This run uses the IHP SG13G2 PDK with a modified .lib file. The gates' delay, capacitance and power values were changed, so the results differ from those of the original IHP SG13G2. The other PDK files (.lef, .gds, wire RC) are unchanged.

`src/rtl/equiv_stim_gen.sv`:
```
// Pattern FIFO plus playback FSM that drives a stimulus pair for equivalence checking.
// Optional error injection on signal_1 is enabled by defining EQUIV_GEN_ERR_INJ_EN.
module equiv_stim_gen #(
  parameter int unsigned DEPTH       = 4,
  parameter int unsigned HOLD_CYCLES = 1,
  parameter int unsigned CNT_W       = 16
) (
  input  logic             clk,
  input  logic             rst,
`ifdef EQUIV_GEN_ERR_INJ_EN
  input  logic             inj_err,
`endif
  input  logic             pat_valid,
  input  logic [1:0]       pat_data,
  output logic             pat_ready,
  input  logic             start,
  output logic             busy,
  output logic             done,
  output logic             signal_0,
  output logic             signal_1,
  output logic             exp_pass,
  output logic [CNT_W-1:0] pass_cnt,
  output logic [CNT_W-1:0] fail_cnt
);

  localparam int unsigned PtrW  = $clog2(DEPTH);
  localparam int unsigned CntW  = PtrW + 1;
  localparam int unsigned HoldW = (HOLD_CYCLES > 1) ? $clog2(HOLD_CYCLES) : 1;

  typedef enum logic [1:0] {StIdle, StPlay, StDone} state_e;

  logic [1:0]       mem_q [DEPTH];
  logic [PtrW-1:0]  wr_ptr_q, rd_ptr_q;
  logic [CntW-1:0]  count_q;
  state_e           state_q;
  logic [HoldW-1:0] hold_q;
  logic             sig0_q, sig1_q, exp_q;
  logic [CNT_W-1:0] pass_q, fail_q;

  logic       full, empty, push, pop;
  logic [1:0] head;
  logic       load_sig1;

  assign full      = (count_q == CntW'(DEPTH));
  assign empty     = (count_q == '0);
  assign pat_ready = !full && !rst;
  assign push      = pat_valid && pat_ready;
  assign head      = mem_q[rd_ptr_q];

`ifdef EQUIV_GEN_ERR_INJ_EN
  assign load_sig1 = head[0] ^ inj_err;
`else
  assign load_sig1 = head[0];
`endif

  // A pop happens only on a pattern-load edge: start from idle, or end of hold in play.
  always_comb begin
    pop = 1'b0;
    if (!rst) begin
      unique case (state_q)
        StIdle:  pop = start && !empty;
        StPlay:  pop = (hold_q == '0) && !empty;
        default: pop = 1'b0;
      endcase
    end
  end

  always_ff @(posedge clk) begin
    if (push) begin
      mem_q[wr_ptr_q] <= pat_data;
    end
  end

  always_ff @(posedge clk) begin
    if (rst) begin
      wr_ptr_q <= '0;
      rd_ptr_q <= '0;
      count_q  <= '0;
    end else begin
      if (push) wr_ptr_q <= wr_ptr_q + PtrW'(1);
      if (pop)  rd_ptr_q <= rd_ptr_q + PtrW'(1);
      if (push && !pop) begin
        count_q <= count_q + CntW'(1);
      end else if (pop && !push) begin
        count_q <= count_q - CntW'(1);
      end
    end
  end

  always_ff @(posedge clk) begin
    if (rst) begin
      state_q <= StIdle;
      hold_q  <= '0;
      sig0_q  <= 1'b0;
      sig1_q  <= 1'b0;
      exp_q   <= 1'b0;
      pass_q  <= '0;
      fail_q  <= '0;
    end else begin
      unique case (state_q)
        StIdle: begin
          if (pop) begin
            state_q <= StPlay;
            sig0_q  <= head[1];
            sig1_q  <= load_sig1;
            exp_q   <= (head[1] == head[0]);
            hold_q  <= HoldW'(HOLD_CYCLES - 1);
            pass_q  <= '0;
            fail_q  <= '0;
          end
        end
        StPlay: begin
          // Count the relation actually driven this cycle, saturating.
          if (sig0_q == sig1_q) begin
            if (pass_q != '1) pass_q <= pass_q + CNT_W'(1);
          end else begin
            if (fail_q != '1) fail_q <= fail_q + CNT_W'(1);
          end
          if (hold_q != '0) begin
            hold_q <= hold_q - HoldW'(1);
          end else if (pop) begin
            sig0_q <= head[1];
            sig1_q <= load_sig1;
            exp_q  <= (head[1] == head[0]);
            hold_q <= HoldW'(HOLD_CYCLES - 1);
          end else begin
            state_q <= StDone;
          end
        end
        StDone:  state_q <= StIdle;
        default: state_q <= StIdle;
      endcase
    end
  end

  assign busy     = (state_q == StPlay);
  assign done     = (state_q == StDone);
  assign signal_0 = sig0_q;
  assign signal_1 = sig1_q;
  assign exp_pass = exp_q;
  assign pass_cnt = pass_q;
  assign fail_cnt = fail_q;

endmodule

```
`config.mk`:
```
export PLATFORM = ihp-sg13g2
export DESIGN_NAME = equiv_stim_gen
export DESIGN_NICKNAME = d
export VERILOG_FILES = /design/src/rtl/equiv_stim_gen.sv
export SDC_FILE = /design/constraint.sdc
export NUM_CORES = 1
export LEC_CHECK = 0
export ABC_AREA = 1
export BUFFER_PORTS_ARGS = -buffer_cell sg13g2_buf_2
export CAP_MARGIN = 25
export CORE_UTILIZATION = 39
export DETAILED_ROUTE_END_ITERATION = 7
export LIB_FILES = /design/modified/sg13g2_stdcell_typ_1p20V_25C.lib
export SLEW_MARGIN = 30
export SYNTH_ARGS = -nofsm -noshare
export SYNTH_HDL_FRONTEND = slang
export SYNTH_SLANG_ARGS = --single-unit
export TNS_END_PERCENT = 5
```
`constraint.sdc`:
```
create_clock -name clk -period 3.35 [get_ports clk]
set_clock_uncertainty 0.05 [all_clocks]
set_input_delay 0 -clock clk [delete_from_list [all_inputs] [get_ports clk]]
set_output_delay 0 -clock clk [all_outputs]
set_load 0.01 [all_outputs]
```
`ihp-sg13g2_excerpts/config.mk`:
```
# Some lines of ihp-sg13g2/config.mk
# A value set with ?= is a default, which the design's own settings replace.
export DONT_USE_CELLS += \
sg13g2_lgcp_1 \
sg13g2_sighold \
sg13g2_slgcp_1 \
sg13g2_dfrbp_2
export MIN_ROUTING_LAYER    ?= Metal2
export MAX_ROUTING_LAYER    ?= Metal5
```
`ihp-sg13g2_excerpts/tech.lef`:
```
# Some lines of ihp-sg13g2/lef/sg13g2_tech.lef
LAYER Metal2
  TYPE ROUTING ;
  DIRECTION VERTICAL ;
  PITCH 0.48 ;
  WIDTH 0.20 ;
END Metal2
LAYER Metal3
  TYPE ROUTING ;
  DIRECTION HORIZONTAL ;
  PITCH 0.42 ;
  WIDTH 0.20 ;
END Metal3
LAYER Metal4
  TYPE ROUTING ;
  DIRECTION VERTICAL ;
  PITCH 0.48 ;
  WIDTH 0.20 ;
END Metal4
LAYER Metal5
  TYPE ROUTING ;
  DIRECTION HORIZONTAL ;
  PITCH 0.42 ;
  WIDTH 0.20 ;
END Metal5
# Some lines of ihp-sg13g2/lef/sg13g2_stdcell.lef
SITE CoreSite
  CLASS CORE ;
  SIZE 0.48 BY 3.78 ;
END CoreSite
```
`ihp-sg13g2_excerpts/setRC.tcl`:
```
# Some lines of ihp-sg13g2/setRC.tcl
# kohm/um and pF/um, for estimates until the routed wires are extracted.
set_layer_rc -layer Metal2 -resistance 2.53519E-03 -capacitance 1.69121E-04
set_layer_rc -layer Metal3 -resistance 1.54329E-03 -capacitance 1.82832E-04
set_layer_rc -layer Metal4 -resistance 6.31424E-04 -capacitance 1.66454E-04
set_layer_rc -layer Metal5 -resistance 6.84051E-04 -capacitance 8.57431E-05
set_wire_rc -signal -resistance 2.07259E-03 -capacitance 1.73072E-04
set_wire_rc -clock -resistance 2.48603E-03 -capacitance 1.44812E-04
```
`ihp-sg13g2_excerpts/modified/cells.lib`:
```
/* modified .lib: these are not the original PDK's values */
/* An excerpt, not the whole library; the values are the modified ones that the flow read. Cells:
   for some kinds of gate, the type with the most instances after synthesis of the first run. It
   also covers part of the worst setup path after synthesis of the first run. Some of that path's
   arcs have their delay table, with only the index points near the path's slews and loads. The
   other tables are samples, cut to their first index points. Everything else is left out. */
/* /design/modified/sg13g2_stdcell_typ_1p20V_25C.lib (modified) */
library (sg13g2_stdcell_typ_1p20V_25C) {
  delay_model : table_lookup;
  capacitive_load_unit (1,pf);
  leakage_power_unit : "1pW";
  time_unit : "1ns";
  voltage_unit : "1V";
  nom_voltage : 1.2;
  power_lut_template (POWER_7x7ds1) {
    variable_1 : input_transition_time;
    variable_2 : total_output_net_capacitance;
  }
  lu_table_template (TIMING_DELAY_7x7ds1) {
    variable_1 : input_net_transition;
    variable_2 : total_output_net_capacitance;
  }
  power_lut_template (passive_POWER_7x1ds1) {
    variable_1 : input_transition_time;
  }
  cell (sg13g2_a21oi_2) {
    area : 14.5152;
    cell_leakage_power : 270.156;
    pin (Y) {
      direction : "output";
      function : "!((A1*A2)+B1)";
      timing () {
        related_pin : "A1";
        timing_sense : negative_unate;
        timing_type : combinational;
        cell_fall (TIMING_DELAY_7x7ds1) {
          index_1 ("0.0186, 0.0966");
          index_2 ("0.001, 0.0468, 0.078");
          values ( \
            "0.0620825, 0.229842, 0.340259", \
            "0.109605, 0.302135, 0.413345" \
          );
        }
      }
      internal_power () {
        related_pin : "B1";
        rise_power (POWER_7x7ds1) {
          index_1 ("0.0186, 0.0966, 0.174");
          index_2 ("0.001, 0.0468, 0.078");
          values ( \
            "0.00379724, 0.00467082, 0.00459962", \
            "0.0037855, 0.00429297, 0.00424772", \
            "0.00418639, 0.00408365, 0.00420957" \
          );
        }
      }
    }
    pin (A1) {
      direction : "input";
      capacitance : 0.00453417;
    }
    pin (A2) {
      direction : "input";
      capacitance : 0.00474262;
    }
    pin (B1) {
      direction : "input";
      capacitance : 0.00439929;
    }
  }
  cell (sg13g2_and3_1) {
    area : 12.7008;
    cell_leakage_power : 266.925;
    pin (X) {
      direction : "output";
      function : "(A*B*C)";
      timing () {
        related_pin : "A";
        timing_sense : positive_unate;
        timing_type : combinational;
        cell_rise (TIMING_DELAY_7x7ds1) {
          index_1 ("0.0186, 0.0966, 0.174");
          index_2 ("0.001, 0.0234");
          values ( \
            "0.108779, 0.200265", \
            "0.147257, 0.23936", \
            "0.175267, 0.269227" \
          );
        }
      }
    }
    pin (A) {
      direction : "input";
      capacitance : 0.00207929;
    }
    pin (B) {
      direction : "input";
      capacitance : 0.00206182;
    }
    pin (C) {
      direction : "input";
      capacitance : 0.00206843;
    }
  }
  cell (sg13g2_buf_1) {
    area : 7.2576;
    cell_leakage_power : 173.198;
    pin (X) {
      direction : "output";
      function : "A";
    }
    pin (A) {
      direction : "input";
      capacitance : 0.00233129;
    }
  }
  cell (sg13g2_buf_4) {
    area : 14.5152;
    pin (X) {
      direction : "output";
      function : "A";
      timing () {
        related_pin : "A";
        timing_sense : positive_unate;
        timing_type : combinational;
        cell_fall (TIMING_DELAY_7x7ds1) {
          index_1 ("0.0966, 0.174");
          index_2 ("0.001, 0.0936, 0.156");
          values ( \
            "0.110828, 0.183211, 0.222694", \
            "0.138223, 0.212921, 0.252368" \
          );
        }
      }
    }
    pin (A) {
      direction : "input";
      capacitance : 0.00381321;
    }
  }
  cell (sg13g2_dfrbpq_1) {
    area : 48.9888;
    cell_leakage_power : 1031.24;
    pin (Q) {
      direction : "output";
      function : "IQ";
      timing () {
        related_pin : "CLK";
        timing_sense : non_unate;
        timing_type : rising_edge;
        cell_rise (TIMING_DELAY_7x7ds1) {
          index_1 ("0.0186, 0.0966");
          index_2 ("0.0234, 0.039");
          values ( \
            "0.245927, 0.294008", \
            "0.288269, 0.336479" \
          );
        }
      }
    }
    pin (CLK) {
      direction : "input";
      capacitance : 0.00254811;
      internal_power () {
        rise_power (passive_POWER_7x1ds1) {
          index_1 ("0.0186, 0.0966, 0.174");
          values ( \
            "0.0106049, 0.0102341, 0.0102594" \
          );
        }
      }
    }
    pin (D) {
      direction : "input";
      capacitance : 0.00130605;
    }
    pin (RESET_B) {
      direction : "input";
      capacitance : 0.00467973;
    }
    ff (IQ,IQN) {
      clear : "RESET_B'";
      clocked_on : "CLK";
      next_state : "D";
    }
  }
  cell (sg13g2_inv_1) {
    area : 5.4432;
    cell_leakage_power : 112.776;
    pin (Y) {
      direction : "output";
      function : "!(A)";
      timing () {
        related_pin : "A";
        timing_sense : negative_unate;
        timing_type : combinational;
        cell_rise (TIMING_DELAY_7x7ds1) {
          index_1 ("0.0186, 0.0966");
          index_2 ("0.001, 0.0234, 0.039");
          values ( \
            "0.0361939, 0.149419, 0.225521", \
            "0.0701068, 0.224187, 0.303322" \
          );
        }
      }
    }
    pin (A) {
      direction : "input";
      capacitance : 0.0026954;
    }
  }
  cell (sg13g2_mux2_1) {
    area : 18.144;
    cell_leakage_power : 300.534;
    pin (X) {
      direction : "output";
      function : "(!S*A0)+(S*A1)";
      timing () {
        related_pin : "A0";
        timing_sense : positive_unate;
        timing_type : combinational;
        cell_rise (TIMING_DELAY_7x7ds1) {
          index_1 ("0.0186, 0.0966");
          index_2 ("0.001, 0.0234");
          values ( \
            "0.112756, 0.213546", \
            "0.163441, 0.264706" \
          );
        }
      }
    }
    pin (A0) {
      direction : "input";
      capacitance : 0.00228005;
    }
    pin (A1) {
      direction : "input";
      capacitance : 0.00236538;
    }
    pin (S) {
      direction : "input";
      capacitance : 0.00414125;
    }
  }
  cell (sg13g2_nand2_1) {
    area : 7.2576;
    cell_leakage_power : 172.241;
    pin (Y) {
      direction : "output";
      function : "!(A*B)";
    }
    pin (A) {
      direction : "input";
      capacitance : 0.00320338;
    }
    pin (B) {
      direction : "input";
      capacitance : 0.00330571;
    }
  }
  cell (sg13g2_nand2_2) {
    area : 10.8864;
    pin (Y) {
      direction : "output";
      function : "!(A*B)";
      timing () {
        related_pin : "A";
        timing_sense : negative_unate;
        timing_type : combinational;
        cell_fall (TIMING_DELAY_7x7ds1) {
          index_1 ("0.174, 0.3294, 0.6408");
          index_2 ("0.001, 0.0468");
          values ( \
            "0.123337, 0.41992", \
            "0.155724, 0.535331", \
            "0.202656, 0.707331" \
          );
        }
      }
    }
    pin (A) {
      direction : "input";
      capacitance : 0.0062067;
    }
    pin (B) {
      direction : "input";
      capacitance : 0.00634157;
    }
  }
  cell (sg13g2_nor2_1) {
    area : 7.2576;
    cell_leakage_power : 93.7036;
    pin (Y) {
      direction : "output";
      function : "!(A+B)";
      timing () {
        related_pin : "A";
        timing_sense : negative_unate;
        timing_type : combinational;
        cell_rise (TIMING_DELAY_7x7ds1) {
          index_1 ("0.0186, 0.0966");
          index_2 ("0.001, 0.0234, 0.039");
          values ( \
            "0.0864127, 0.356209, 0.541154", \
            "0.135158, 0.420322, 0.605889" \
          );
        }
      }
    }
    pin (A) {
      direction : "input";
      capacitance : 0.00282783;
    }
    pin (B) {
      direction : "input";
      capacitance : 0.00271473;
    }
  }
  cell (sg13g2_o21ai_1) {
    area : 9.072;
    cell_leakage_power : 158.3;
    pin (Y) {
      direction : "output";
      function : "!((A1+A2)*B1)";
      timing () {
        related_pin : "A2";
        timing_sense : negative_unate;
        timing_type : combinational;
        cell_rise (TIMING_DELAY_7x7ds1) {
          index_1 ("0.0186, 0.0966, 0.174");
          index_2 ("0.0234, 0.039, 0.0648");
          values ( \
            "0.292091, 0.437044, 0.676496", \
            "0.340189, 0.485617, 0.725228", \
            "0.387173, 0.533192, 0.772856" \
          );
        }
      }
      internal_power () {
        related_pin : "B1";
        rise_power (POWER_7x7ds1) {
          index_1 ("0.0186, 0.0966, 0.174");
          index_2 ("0.001, 0.0234, 0.039");
          values ( \
            "0.00101842, 0.00132726, 0.00132267", \
            "0.000926194, 0.00118532, 0.00120876", \
            "0.00101536, 0.00109833, 0.00118033" \
          );
        }
      }
    }
    pin (A1) {
      direction : "input";
      capacitance : 0.00354013;
    }
    pin (A2) {
      direction : "input";
      capacitance : 0.00350763;
    }
    pin (B1) {
      direction : "input";
      capacitance : 0.00337011;
    }
  }
  cell (sg13g2_tiehi) {
    area : 7.2576;
    cell_leakage_power : 118.455;
    pin (L_HI) {
      direction : "output";
      function : "1";
    }
  }
  cell (sg13g2_xor2_1) {
    area : 14.5152;
    cell_leakage_power : 177.424;
    pin (X) {
      direction : "output";
      function : "(A^B)";
      timing () {
        related_pin : "A";
        timing_sense : non_unate;
        timing_type : combinational;
        cell_rise (TIMING_DELAY_7x7ds1) {
          index_1 ("0.0186, 0.0966");
          index_2 ("0.001, 0.0234, 0.039");
          values ( \
            "0.0792804, 0.2574, 0.379395", \
            "0.117908, 0.302085, 0.424476" \
          );
        }
      }
    }
    pin (A) {
      direction : "input";
      capacitance : 0.00528565;
    }
    pin (B) {
      direction : "input";
      capacitance : 0.00472476;
    }
  }
}
```
The following results are with the modified .lib, not the original.
After elaboration in Yosys (flattened, before gate mapping)
Memory sizes are Yosys's and may differ from the RTL's. A register that Yosys moved wholly into a read port is not among the register bits.
Index checks and enable logic that the tools add are counted.

word-level totals
  register bits = 45
  RAM bits = 8
  input port bits = 6
  memories kept = 1
  word-level logic and storage cells = 84
  output and inout bits = 38

cells by class
  $add $sub $neg = 7
  multiplexer cells = 31
  bitwise logic cells = 1
  equality and inequality tests = 14
  reductions and logical operators = 20

memory list
  name   depth  bits a word  rd ports  clocked after memory_dff  wr ports  RTL line  RTL
  mem_q  4      2            1         1                         1         32        logic [1:0] mem_q [DEPTH];

operators with widths
  cell                     count
  $mux W16                 5
  $pmux W16 S2             2
  $add A16 B1 Y16 const B  2
  $ne A16 B16 Y1 const B   2
  $mux W1                  11
  $mux W2                  5
  $pmux W1 S2              5
  $ne A2 B2 Y1 const B     4
  $reduce_and A4 Y1        2
  $logic_and A1 B1 Y1      6
  $mux W3                  2
  $ne A2 B1 Y1 const B     3
  $logic_not A1 Y1         5
  $add A2 B1 Y2 const B    2
  $pmux W2 S2              1
  $reduce_and A2 Y1        2
  $reduce_bool A2 Y1       2
  $add A3 B1 Y3 const B    1
  $eq A3 B3 Y1 const B     1
  $logic_not A3 Y1         1
  $reduce_and A3 Y1        1
  $sub A3 B1 Y3 const B    1
  $eq A1 B1 Y1             2
  $eq A2 B1 Y1 const B     1
  other kinds (4)          4

Depth between registers and ports, before layout
Gate-level depths: netlist of the first run.

  depth in word-level cells = 8
  mapped depth = 13
  gate-level depth less buffers = 11

Least setup slack after synthesis of the first run
Ideal clock, no wire load.

  path kind = flip-flop to flip-flop
  start point = register fail_q[0], in the netlist fail_cnt[0]
  end point = register fail_q[1], in the netlist fail_cnt[1]
  arrival time = 2.335 ns
  buffers on the path = 1
  data required time = 3.151 ns
  setup slack = 0.816 ns
  setup time = 0.149 ns
  cell stages (with the launch flop) = 13
  period minus slack after synthesis = 2.534 ns
  cells stage by stage = dfrbpq_1 > and3_2 > and3_2 > and3_1 > and3_1 > and3_1 > and3_1 > and3_1 > a21oi_2 > o21ai_1 > nand2_2 > buf_4 > a21oi_2

on the way
  cells in the longest elaborated chain, start to end = 4
  elaborated cells on any way between the ends = 7
  those cells by class = add/sub (1); eq/ne (2); mux (3); reduce/logical (1)

RTL lines
  element                   RTL line  RTL
  start: declaration        38        logic [CNT_W-1:0] pass_q, fail_q;
  start signal: assignment  117       if (fail_q != '1) fail_q <= fail_q + CNT_W'(1);
  $add A16 B1 Y16           117
  $mux W16                  117
  $mux W16                  114       if (sig0_q == sig1_q) begin
  $pmux W16 S2              100       unique case (state_q)

Several ways; a longest one is shown, not always the timed one. The select of a mux whose other input is x is not followed.
A chain may end at the register's enable or synchronous reset.

Final worst setup path of the first run
  start point = register count_q[0]
  end point = register fail_q[9], in the netlist fail_cnt[9]

on the way
  cells in the longest elaborated chain, start to end = 7
  elaborated cells on any way between the ends = 8
  those cells by class = eq/ne (1); mux (2); reduce/logical (5)

RTL lines
  element                                 RTL line  RTL
  start: declaration                      34        logic [CntW-1:0] count_q;
  start signal: assignment                83        count_q <= count_q + CntW'(1);
  start signal: assignment                85        count_q <= count_q - CntW'(1);
  $logic_not A3 Y1 *                      45        assign empty = (count_q == '0);
  $logic_not A1 Y1 *                      61, 62
  $logic_and A1 B1 Y1 (on tied branches)  62, 61
  $pmux W1 S2 *                           60        unique case (state_q)
  $mux W1 *                               59        if (!rst) begin
  $ne A2 B2 Y1 (no source line) *         -
  $reduce_and A4 Y1 (no source line) *    -

Every way passes the cells marked *; elsewhere a longest branch is shown, timed or not.

Cells and area after synthesis of the first run, for the excerpt's cell types
cells by type
  cell type         count  area of all instances (um^2)
  dfrbpq_1          54     2645.4
  o21ai_1           44     399.2
  nor2_1            35     254.0
  inv_1             29     157.9
  a21oi_2           23     333.8
  and3_1            22     279.4
  nand2_1           18     130.6
  mux2_1            8      145.2
  buf_1             8      58.1
  xor2_1            3      43.5
  buf_4             2      29.0
  nand2_2           2      21.8
  tiehi             1      7.3
  other types (11)  76     727.5
  all cells         325    5232.6

Cell delays on the worst setup path before layout of the first run
Ideal clock, no wire load.

launch
  path kind = flip-flop to flip-flop
  clock arrival at the launching flip-flop = 0.0000 ns

arc by arc
  cell type  pins      transitions   slew at the input (ns)  load (pF)  cell delay (ns)
  dfrbpq_1   CLK to Q  rise to rise  0.0000                  0.0251     0.2410
  and3_2     A to X    rise to rise  0.1220                  0.0127     0.2162
  and3_2     A to X    rise to rise  0.0658                  0.0086     0.1787
  and3_1     A to X    rise to rise  0.0550                  0.0086     0.1577
  and3_1     A to X    rise to rise  0.0655                  0.0086     0.1629
  and3_1     A to X    rise to rise  0.0655                  0.0086     0.1629
  and3_1     A to X    rise to rise  0.0655                  0.0048     0.1476
  and3_1     A to X    rise to rise  0.0486                  0.0072     0.1491
  a21oi_2    A1 to Y   rise to fall  0.0592                  0.0033     0.0959
  o21ai_1    A2 to Y   fall to rise  0.0894                  0.0248     0.3491
  nand2_2    A to Y    rise to fall  0.3736                  0.0060     0.2060
  buf_4      A to X    fall to fall  0.1644                  0.0458     0.1708
  a21oi_2    A1 to Y   fall to rise  0.0591                  0.0013     0.0970

at the end point
  arrival time = 2.3350 ns
  data required time = 3.1512 ns
  setup slack = 0.8162 ns

The following results are with the modified .lib, not the original.
==> results of run 1 <==
routing by layer:
layer | vias up | GRT usage | routed length, um
Metal3 | 56 | 0.0865 | 3930
Metal5 | - | 0 | 0
Metal1 | 1309 | - | -
Metal4 | 0 | 0 | 292
Metal2 | 1033 | 0.142 | 4730
power groups by stage:
stage	logic (mW)	clock network, mW	registers [mW]
CTS	0.193	0.259	0.974
floorplan	0.113	0	0.985
detailed placement	0.189	0	0.988
global route	0.217	0.282	0.981
finish	0.190	0.247	0.974
global placement	0.188	0	0.985
logic make-up after synthesis:
group           count (synthesis)  synth area share
simple gates                  129             0.227
compound gates                 89             0.179
flops                          54             0.506
buf+inv                        40            0.0482
mux                             8            0.0277
xor+xnor                        4            0.0111
other cells                     1           0.00139
through the flow:
stage / area, um^2 / hold slack, ns / instances / util
floorplan: 5620 / 0.0218 / 378 / -
global placement: 6030 / 0.134 / 426 / 0.462
detailed placement: 6030 / 0.141 / 426 / 0.462
CTS: 6230 / 0.259 / 440 / 0.477
global route: 6230 / 0.282 / 440 / 0.477
finish: 6230 / 0.264 / 440 / 0.477
worst max-delay path, delay by kind of cell (launching register included):
| family | cells | cell delay (ns) |
|---|---|---|
| AO/OA/AOI/OAI | 4 | 1.00 |
| buffers and inverters | 2 | 0.43 |
| flip-flops | 1 | 0.23 |
| AND/OR/NAND/NOR | 4 | 0.94 |
final cells by class:
class	instances	area [um^2]
Clock buffer	11	149
Fill cell	787	6840
Inverter	30	165
Multi-Input combinational cell	230	2330
Sequential cell	54	2650
Tie cell	54	392
Timing Repair Buffer	61	548
worst paths after layout:
kind,startpoint,endpoint,slack [ns],depth (start not counted)
setup reg to reg,count_q[0],fail_cnt[9],0.55,10
hold reg to reg,mem_q[3][1],mem_q[3][1],0.34,1
setup / recovery,count_q[0],fail_cnt[9],0.55,10
hold / removal,start,signal_0,0.26,3
Yosys cell counts:
cell      instances
a21oi_1          19
a21oi_2          23
a22oi_1           3
and2_1           14
and3_1           22
and3_2            4
and4_1            2
buf_1             8
buf_4             2
dfrbpq_1         54
inv_1            29
inv_2             1
mux2_1            8
nand2_1          18
nand2_2           2
nand2b_1          3
nand3b_1          1
nor2_1           35
nor2b_1          19
nor3_1            9
o21ai_1          44
tiehi             1
xnor2_1           1
xor2_1            3
state kept, by name, indices dropped and copies added (netlist names), named ones only:
signal and flops:
wr_ptr_q 2, count_q 3, fail_cnt 16, signal_1 1, mem_q 8, signal_0 1
state_q 2, pass_cnt 16, exp_pass 1, rd_ptr_q 2
timing repair:
action,4_1_cts,5_1_grt
hold endpoints to repair,9,0
hold buffers,3,0
resized for setup,0,0
setup buffers,0,0
endpoints found under the setup margin,0,0
==> results.md, run 1 <==
- For this run, the number of Yosys warnings is 1.
- The TritonCTS clock tree is built.
- The area share of the leading cell type in the synthesized netlist is 0.506.
- The number of maximum-capacitance constraint violations is 0.
- Counting flops and latches in the post-synthesis netlist gives 54.
- Of the total power, the share spent switching nets is 0.203.
- The first-pass GRT wire length is 14.4 mm.
- The number of antenna diodes in the final layout is 0.
- The path class of the tightest hold or removal check is primary input to flop.
- The netlist area before placement is 5230 um^2.
- After synthesis, the netlist uses 24 different library cells.
- For this run, design rule violations remaining after detail routing come to 0.
- The number of global-route vias before repair was 2441.
- The power share of the clock group is 0.175.
- The via count of the routed design is 2398.
- The leakage power is 891 nW.
- The post-route worst setup slack is 0.547 ns.
- The floorplan has 30 rows.
- Of all nets on the critical path, the largest fanout is 8.
- At the worst endpoint, the required time is 3.41 ns.
- The flow ran to the end, and the final reports show no timing, DRC or antenna violations.
- Routability-driven placement finished with a final weighted congestion of 0.477.
- The max-fanout violation count was 0.
- Yosys attributes the largest share of cell area to dfrbpq_1 (51%), o21ai_1 (7.6%), a21oi_2 (6.4%), and3_1 (5.3%), nor2_1 (4.9%).
- The number of clock buffers inserted by TritonCTS is 9.
- A synthesized cell averages 16.1 um^2.
- The reported net switching power is 286 uW.
- The share of the Yosys chip area taken by registers is 0.506.
- Dividing the detail-routed wire length by the instance count gives 20.3 um.
- Entering global routing, the biggest net connects 9 pins.
- The number of tap cells added at floorplan is 0.
- The total of endpoints with negative setup slack in the final report is 0.
- The hold violation count in the final report was 0.
- The TritonCTS sink count is 54.
- The synthesized instance count is 325.
- The power density over cell area is 227 nW/um^2.
- The stage delay of the slowest cell on the critical path is 0.37 ns.
- The slowest stage cell on the critical path is a21oi_2.
- Total power for the finished layout comes to 1.41 mW.
- The total overflow left after global routing is 0.
- 44 I/O pins were placed.
- The post-CTS clock slew at the launch and capture registers of the worst setup and hold paths is 0.05 ns.
- The total wirelength of the detailed-routed design is 8.94 mm.
- In the global route stage, overall resource usage came out at 0.0556.
- The maximum ir drop on the vdd rail is 2.60 mV.
- The power share of the combinational group is 0.135.
- The worst setup path is of the flop to flop kind.
- The maximum level of the CTS H-tree is 3.
- Summed over all nets, the half-perimeter wirelength after detailed placement is 6.98 mm.
- The post-route clock period utilization is 0.837.
- STA classifies the critical path startpoint as a flop.
- Setup repair after global routing left no endpoint under its margin.
- OpenSTA, run right after detailed placement, puts the worst setup slack at 0.502 ns.
- The worst setup path is captured at a flop.
- STA puts the critical path data arrival time at 2.86 ns.
- The part of the power in registers is 0.690.
- Adding up every negative setup slack in the final design gives 0 ns.
- At the pin with the least slew margin, the transition time is 0.474 ns.
- The internal portion of the total power is 1.12 mW.
- The floorplan step defined a core boundary enclosing 13100 um^2.
- The cell sitting at the root of the clock tree is a buf_4.
- The worst path needs 2.80 ns of the cycle, external delays included.
- The signal on the critical path passes through nor2_1, inv_1, nor2_1, nor3_1, o21ai_1, a21oi_2, o21ai_1, nand2_2, buf_1, a21oi_1.
- The detailed-router iteration count before antenna repair is 4.
- The via count normalized by instance count is 5.45.
- The top cell types in the final layout, fill and taps aside, are dfrbpq_1 (54), tiehi (54), buf_2 (45).
- The number of antenna violations at the first check in global routing is 0.
- Based on the critical path, the design can be clocked at up to 357 MHz.
- The vertical die dimension is 151 um.
- Counting along the longest clock path gives a buffer depth of 2.
- The die outline area is 22700 um^2.
- The layout overhead on the synthesized area is 19.0%.
- The initial utilization of the core area, before any placement, comes to 0.401.
- The width of the chip is 151 um.
- Of the cells placed in the final design, the portion with a size suffix greater than 1 is 0.191.
- Measured against its own limit, the worst slew margin works out to 0.811.
- The source-to-sink clock delay at the later pin of the worst-skew pair is 0.26 ns.
- The number of pins with negative max-slew slack in the final report is 0.
- The total number of nets in the final design is 446.
- Of all cell types, the one taking the most synthesized area is dfrbpq_1.
- The number of DRC violations after detailed-routing iteration 0 is 119.
- Buffers placed on the I/O ports in this run total 43.
- The count of nets left with antenna violations once routing finished came out at 0.
Note: power is estimated with default switching activity, not from simulation.
==> inputs of run 2 (changes only) <==
==> constraint.sdc (replaced) <==
create_clock -name clk -period 2.7 [get_ports clk]
set_clock_uncertainty 0.05 [all_clocks]
set_input_delay 0 -clock clk [delete_from_list [all_inputs] [get_ports clk]]
set_output_delay 0 -clock clk [all_outputs]
set_load 0.01 [all_outputs]
The following results are with the modified .lib, not the original.
==> run 2 against run 1 <==
  * Global-route usage grew 0.20 points
  * Routed wire length grew 5.8%
  * Die area is the same
  * Maximum frequency grew 7.1%
  * Largest power group unchanged
  * Largest cell class unchanged
  * Critical endpoint is now pass_cnt[8]
  * First-iteration DRC count shrank 4.2%
  * Cell count grew 8.0%
  * Sequential share of layout area shrank 2.0 points
  * Setup slack lost 0.46 ns
  * Sequential cell count is the same
  * Critical path type unchanged
  * Register-to-register slack lost 0.46 ns
==> results.md, run 2 (same netlist as run 1, synthesis figures left out) <==
- Routability-driven placement finished with a final weighted congestion of 0.483.
- The via count normalized by instance count is 5.27.
- Data on the critical path arrives at its endpoint at 2.70 ns.
- At the later pin of the worst-skew pair, clock insertion delay measures 0.27 ns.
- The number of tap cells added at floorplan is 0.
- In the routed design, unresolved DRC markers number 0.
- Dividing the final minimum period by the clock period gives 0.969.
- The aggregate global-route resource usage is 0.0576.
- The TritonCTS clock tree is built.
- The area of placed instances is 6090 um^2.
- The final core utilization is 0.501.
- In this run the horizontal extent of the chip is 151 um.
- For the pin with the worst max-slew slack, the measured transition is 0.616 ns.
- The classification of the worst-slack hold path is primary input to flop.
- The run finished with clean final reports.
- The repair_antennas step left the layout with diodes totalling 0.
- The overall power is 1.78 mW.
- The number of antenna violations at the first check in global routing is 0.
- Setup violations remaining at the end of the flow were counted as 0.
- The number of antenna-violating nets in the routed design is 0.
- The number of clock buffers added by TritonCTS is 9.
- The via count of the routed design is 2501.
- The final routed wire length divided by cell count is 19.9 um.
- The hold violation count in the final report is 0.
- The first-pass GRT wire length is 14.9 mm.
- The critical path required time is 2.78 ns.
- The initial utilization of the core area, before any placement, comes to 0.401.
- The TritonCTS sink count is 54.
- The maximum level of the CTS H-tree is 3.
- Leaving out fill and tap cells, the most frequent cell in the layout is tiehi.
- The first detailed-routing pass took 4 iterations.
- The number of maximum-capacitance constraint violations is 0.
- The floorplan step defined a die boundary enclosing 22700 um^2.
- The half-perimeter wire length of the detailed placement result is 7.07 mm.
- The proportion of layout cells with a drive suffix above 1 is 0.211.
- The number of DRC violations after detailed-routing iteration 0 is 114.
- The maximum number of pins on one net before global-route repair is 9.
- During I/O placement, the number of pins put on the boundary was 44.
- The worst-case IR drop observed on VDD is 2.50 mV.
- The number of buffers added on ports is 43.
- In the layout the commonest cells are tiehi (54), buf_2 (52), dfrbpq_1 (51).
- The number of pins with negative max-slew slack in the final report is 0.
- Summed over all failing endpoints, the final setup total negative slack is 0 ns.
- Static timing analysis puts the maximum clock frequency at 382 MHz.
- The worst setup path is launched from a flop.
- The root buffer cell is buf_4.
- The number of standard-cell rows in the floorplan is 30.
- The count of cells in the finished layout, fillers not included, comes to 475.
- The instance count after placement with tap cells included is 434.
- After floorplanning, the core was sized to cover 13100 um^2.
- Setup repair after global routing could not meet its margin everywhere.
- The max-fanout violation count is 0.
- The power density over cell area is 272 nW/um^2.
- By startpoint and endpoint, the worst setup path is classified as flop to flop.
- The finished cells cover 6550 um^2.
- Compared with the post-synthesis result, the final layout area differs by 25.1%.
- Headroom to the max-slew limit came out at 0.754.
- The minimum clock period after layout is 2.62 ns.
- The vertical die dimension is 151 um.
- The clock passes through at most 2 buffers.
- The number of global-route vias before repair is 2431.
- STA classifies the critical path endpoint as a flop.
- The maximum net fanout on the critical path is 5.
- The total wirelength of the detailed-routed design is 9.46 mm.
- After clock tree synthesis, the clock-pin slew on the worst setup and hold paths is 0.06 ns.
- The analysis attributes to cell leakage a power of 839 nW.
- The net count of the finished layout is 481.
- The overall overflow remaining after global route is 0.
==> run 2: cell count changes in the layout (fill, tap and decap cells not counted), sizes merged <==
| cell | change |
|---|---|
| buf | +35 |
==> run 2: worst paths after layout <==
kind	from	slack, ns	cells past startpoint	endpoint
max	pass_cnt[1]	0.08	22	pass_cnt[8]
min	start	0.26	5	exp_pass
max reg2reg	pass_cnt[1]	0.08	22	pass_cnt[8]
min reg2reg	mem_q[1][0]	0.35	1	mem_q[1][0]
==> run 2: final cells by class <==
type                       instances  area [um^2]
inverter                          30          165
multi-input combinational        230         2340
fill                             821         6520
tie                               54          392
clock buffer                      11          149
timing repair buffer              96          847
sequential                        54         2650
==> run 2: power breakdown <==
part	switching [mW]	total (mW)	internal, mW
clock network	0.168	0.314	0.145
logic	0.153	0.265	0.112
registers	0.0486	1.20	1.15
==> run 2: repair_timing <==
item,in CTS,in global routing
setup buffers,0,27
hold buffers,3,0
endpoints found under the hold margin,11,0
resized for setup,0,15
endpoints found under the setup margin,0,27
==> run 2: critical path, cell delays in order, from the launching register on <==
cell,delay (ns)
dfrbpq_2,0.23
and3_2,0.20
and3_2,0.19
and3_1,0.17
and3_1,0.19
buf_1,0.10
buf_1,0.07
buf_1,0.07
buf_1,0.07
buf_1,0.07
buf_1,0.07
buf_1,0.07
buf_1,0.07
buf_1,0.09
buf_1,0.09
buf_1,0.08
buf_1,0.07
buf_1,0.08
buf_1,0.08
buf_1,0.08
nor2b_1,0.07
o21ai_1,0.08
a21oi_2,0.14
==> run 2: stage by stage <==
step / hold slack, ns / setup WS [ns]
after global routing: 0.256 / -0.0906
after detailed placement: 0.214 / 0.0983
after global placement: 0.209 / 0.167
after floorplan: 0.0218 / 0.166
after CTS: 0.225 / 0.0581
final: 0.263 / 0.0826
==> run 2: layer usage <==
metal	GRT usage	share of wire	wire, um	vias to the layer above
Metal3	0.0868	0.42	3960	41
Metal4	0.000406	0.023	216	0
Metal5	0	0	0	-
Metal1	-	-	-	1387
Metal2	0.150	0.56	5280	1073
==> inputs of run 3 (changes only) <==
==> constraint.sdc (replaced) <==
create_clock -name clk -period 2.7 [get_ports clk]
set_clock_uncertainty 0.05 [all_clocks]
set_input_delay 0.405 -clock clk [delete_from_list [all_inputs] [get_ports clk]]
set_output_delay 0.405 -clock clk [all_outputs]
set_load 0.01 [all_outputs]
The following results are with the modified .lib, not the original.
==> run 3 against run 2 <==
  * Critical path depth shrank 9
  * Combinational power shrank 3%
  * First-iteration DRC count shrank 8.8%
  * Core utilization shrank 1.6 points
  * Die area is the same
  * Setup slack gained 0.037 ns
  * Worst hold slack gained 0.073 ns
  * Power shrank 0.58%
==> results.md, run 3 (same netlist as run 1, synthesis figures left out) <==
- The sort of element at the start of the critical path is a flop.
- The detailed-router iteration count before antenna repair is 4.
- The tool flagged a number of max-cap violations equal to 0.
- The most common cell after layout, fill and taps aside is tiehi.
- For this run, the total global-route usage over all layers was measured as 0.0572.
- After detailed routing, the number of remaining DRC violations is 0.
- The layout overhead on the synthesized area is 21.2%.
- The library cell appearing most often on the critical path is and3_1.
- The flow ran to the end, and the final reports show no timing, DRC or antenna violations.
- The count of nets left with antenna violations once routing finished came out at 0.
- The hold violation count in the final report came to 0.
- Setup violations remaining at the end of the flow were counted as 0.
- The max-fanout violation count came to 0.
- The total overflow left after global routing is 0.
- From bottom edge to top edge, the die measures 151 um.
- Dividing the detail-routed wire length by the instance count gives 20.2 um.
- Based on the critical path, the design can be clocked at up to 388 MHz.
- The final sum of negative setup slack is 0 ns.
- The number of global-route vias before repair is 2472.
- At the end of the flow, the number of nets in the layout was 459.
- The via count of the routed design is 2402.
- The proportion of layout cells with a drive suffix above 1 is 0.216.
- The number of antenna violations at the first check in global routing is 0.
- The buffer depth of the longest clock path is 2.
- Traced cell by cell, the critical path runs through and3_2, and3_2, and3_1, and3_1, and3_1, and3_1, and3_1, a21oi_2, o21ai_1, nand2_2, buf_1, buf_1, a21oi_2.
- The leakage power is 869 nW.
- The final instance area is 6340 um^2.
- TritonCTS built the clock tree.
- The number of buffers added on ports is 43.
- The number of standard-cell rows in the floorplan is 30.
- Measured along the x axis, the die boundary spans 151 um.
- STA puts the critical path data arrival time at 2.64 ns.
- Dividing the final minimum period by the clock period gives 0.956.
- CTS built an H-tree with a depth of 3.
- The total wirelength of the detailed-routed design is 9.17 mm.
- Tap insertion was completed with 0 tapcells.
- The post-CTS clock slew at the launch and capture registers of the worst setup and hold paths is 0.05 ns.
- During I/O placement, the number of pins put on the boundary was 44.
- Once placement finished, the instance area stood at 6110 um^2.
- Setup repair after global routing could not meet its margin everywhere.
- The die outline area is 22700 um^2.
- The root buffer cell is buf_4.
- Data on the critical path is required at its endpoint by 2.76 ns.
- The number of pins with negative max-slew slack in the final report is 0.
- On the worst path, the slowest cell contributes a delay of 0.27 ns.
- The via count normalized by instance count is 5.30.
- The smallest clock period supported by the final layout is computed as 2.58 ns.
- For this configuration, the core starts out at a cell density of 0.401.
- The first global-routing pass estimated 14.8 mm of wire.
- Of all nets on the critical path, the largest fanout is 4.
- The source-to-sink clock delay at the later pin of the worst-skew pair is 0.27 ns.
- The placer's final routability congestion estimate is 0.483.
- After floorplanning, the core was sized to cover 13100 um^2.
- The power density over cell area is 279 nW/um^2.
- The number of clock buffers inserted by TritonCTS is 9.
- The half-perimeter wire length of the detailed placement result is 7.01 mm.
- Overall power consumption after layout is estimated at 1.77 mW.
- The slowest stage cell on the critical path is o21ai_1.
- Entering global routing, the biggest net connects 9 pins.
- The TritonCTS sink count is 54.
- In this run the worst hold path is classified as primary input to flop.
- The count of hold buffers inserted by post-cts repair is 0.
- The library cells used most frequently in the layout, excluding fill and tap cells, are tiehi (54), dfrbpq_1 (53), buf_2 (48).
- The worst slew slack as a fraction of its limit is 0.760.
- Hold is met by 0.337 ns.
- The number of antenna repair diodes is 0.
- The maximum ir drop on the vdd rail is 3.00 mV.
- The number of DRC violations after detailed-routing iteration 0 is 104.
- The number of inserted filler cells in the final layout is 810.
- At the pin with the least slew margin, the transition time is 0.602 ns.
- By startpoint and endpoint, the worst setup path is classified as flop to flop.
- STA classifies the critical path endpoint as a flop.
-- run 3: cell types whose count changed in the layout (fill, tap and decap cells not counted), moves of 2 or more --
cell,before,now
buf_1,41,26
buf_2,52,48
dlygate4sd3_1,3,0
nor2_1,32,29
nor2_2,3,6
buf_4,9,11
buf_8,2,0
dfrbpq_1,51,53
dfrbpq_2,3,1
-- run 3: final timing paths --
kind / cells past startpoint / end / slack (ns) / from
worst max-delay path: 13 / fail_cnt[0] / 0.12 / fail_cnt[2]
worst min-delay path: 2 / count_q[1] / 0.34 / rst
worst max register to register: 13 / fail_cnt[0] / 0.12 / fail_cnt[2]
worst min register to register: 1 / mem_q[1][0] / 0.35 / mem_q[1][0]
-- run 3: report_power, final --
part	switching, mW	internal, mW	total (mW)
clock network	0.166	0.145	0.312
logic	0.152	0.104	0.256
registers	0.0491	1.15	1.20
total	0.368	1.40	1.77
-- run 3: area by class of cell --
class / count / area, um^2 / area share
flip-flops and latches: 54 / 2650 / 0.418
multi-input cells: 230 / 2350 / 0.371
clock buffers: 11 / 149 / 0.0235
tie cells: 54 / 392 / 0.0618
repair buffers: 74 / 635 / 0.100
inverters: 30 / 165 / 0.0260
-- run 3: what timing repair did --
item                       4_1_cts  5_1_grt
setup buffers                    0        7
setup endpoints to repair        0       25
gates resized for setup          0       11
-- run 3: worst max-delay path: cells and delay by family (launching register included) --
family,cells,cell delay [ns]
AND/OR/NAND/NOR,8,1.39
AO/OA/AOI/OAI,3,0.51
buffers and inverters,2,0.24
flip-flops,1,0.23
-- run 3: per-layer routing --
layer	global-route usage	wire (um)	part of all wire
Metal5	0	0	0
Metal4	0.000203	80	0.0087
Metal3	0.0908	3950	0.43
Metal2	0.144	5140	0.56
-- run 3: per-stage QoR --
stage	instances	setup slack (ns)	utilization
floorplan	378	0.166	-
global placement	435	0.159	0.468
detailed placement	435	0.0329	0.468
CTS	446	0.0163	0.479
global route	453	-0.0729	0.485
finish	453	0.119	0.485
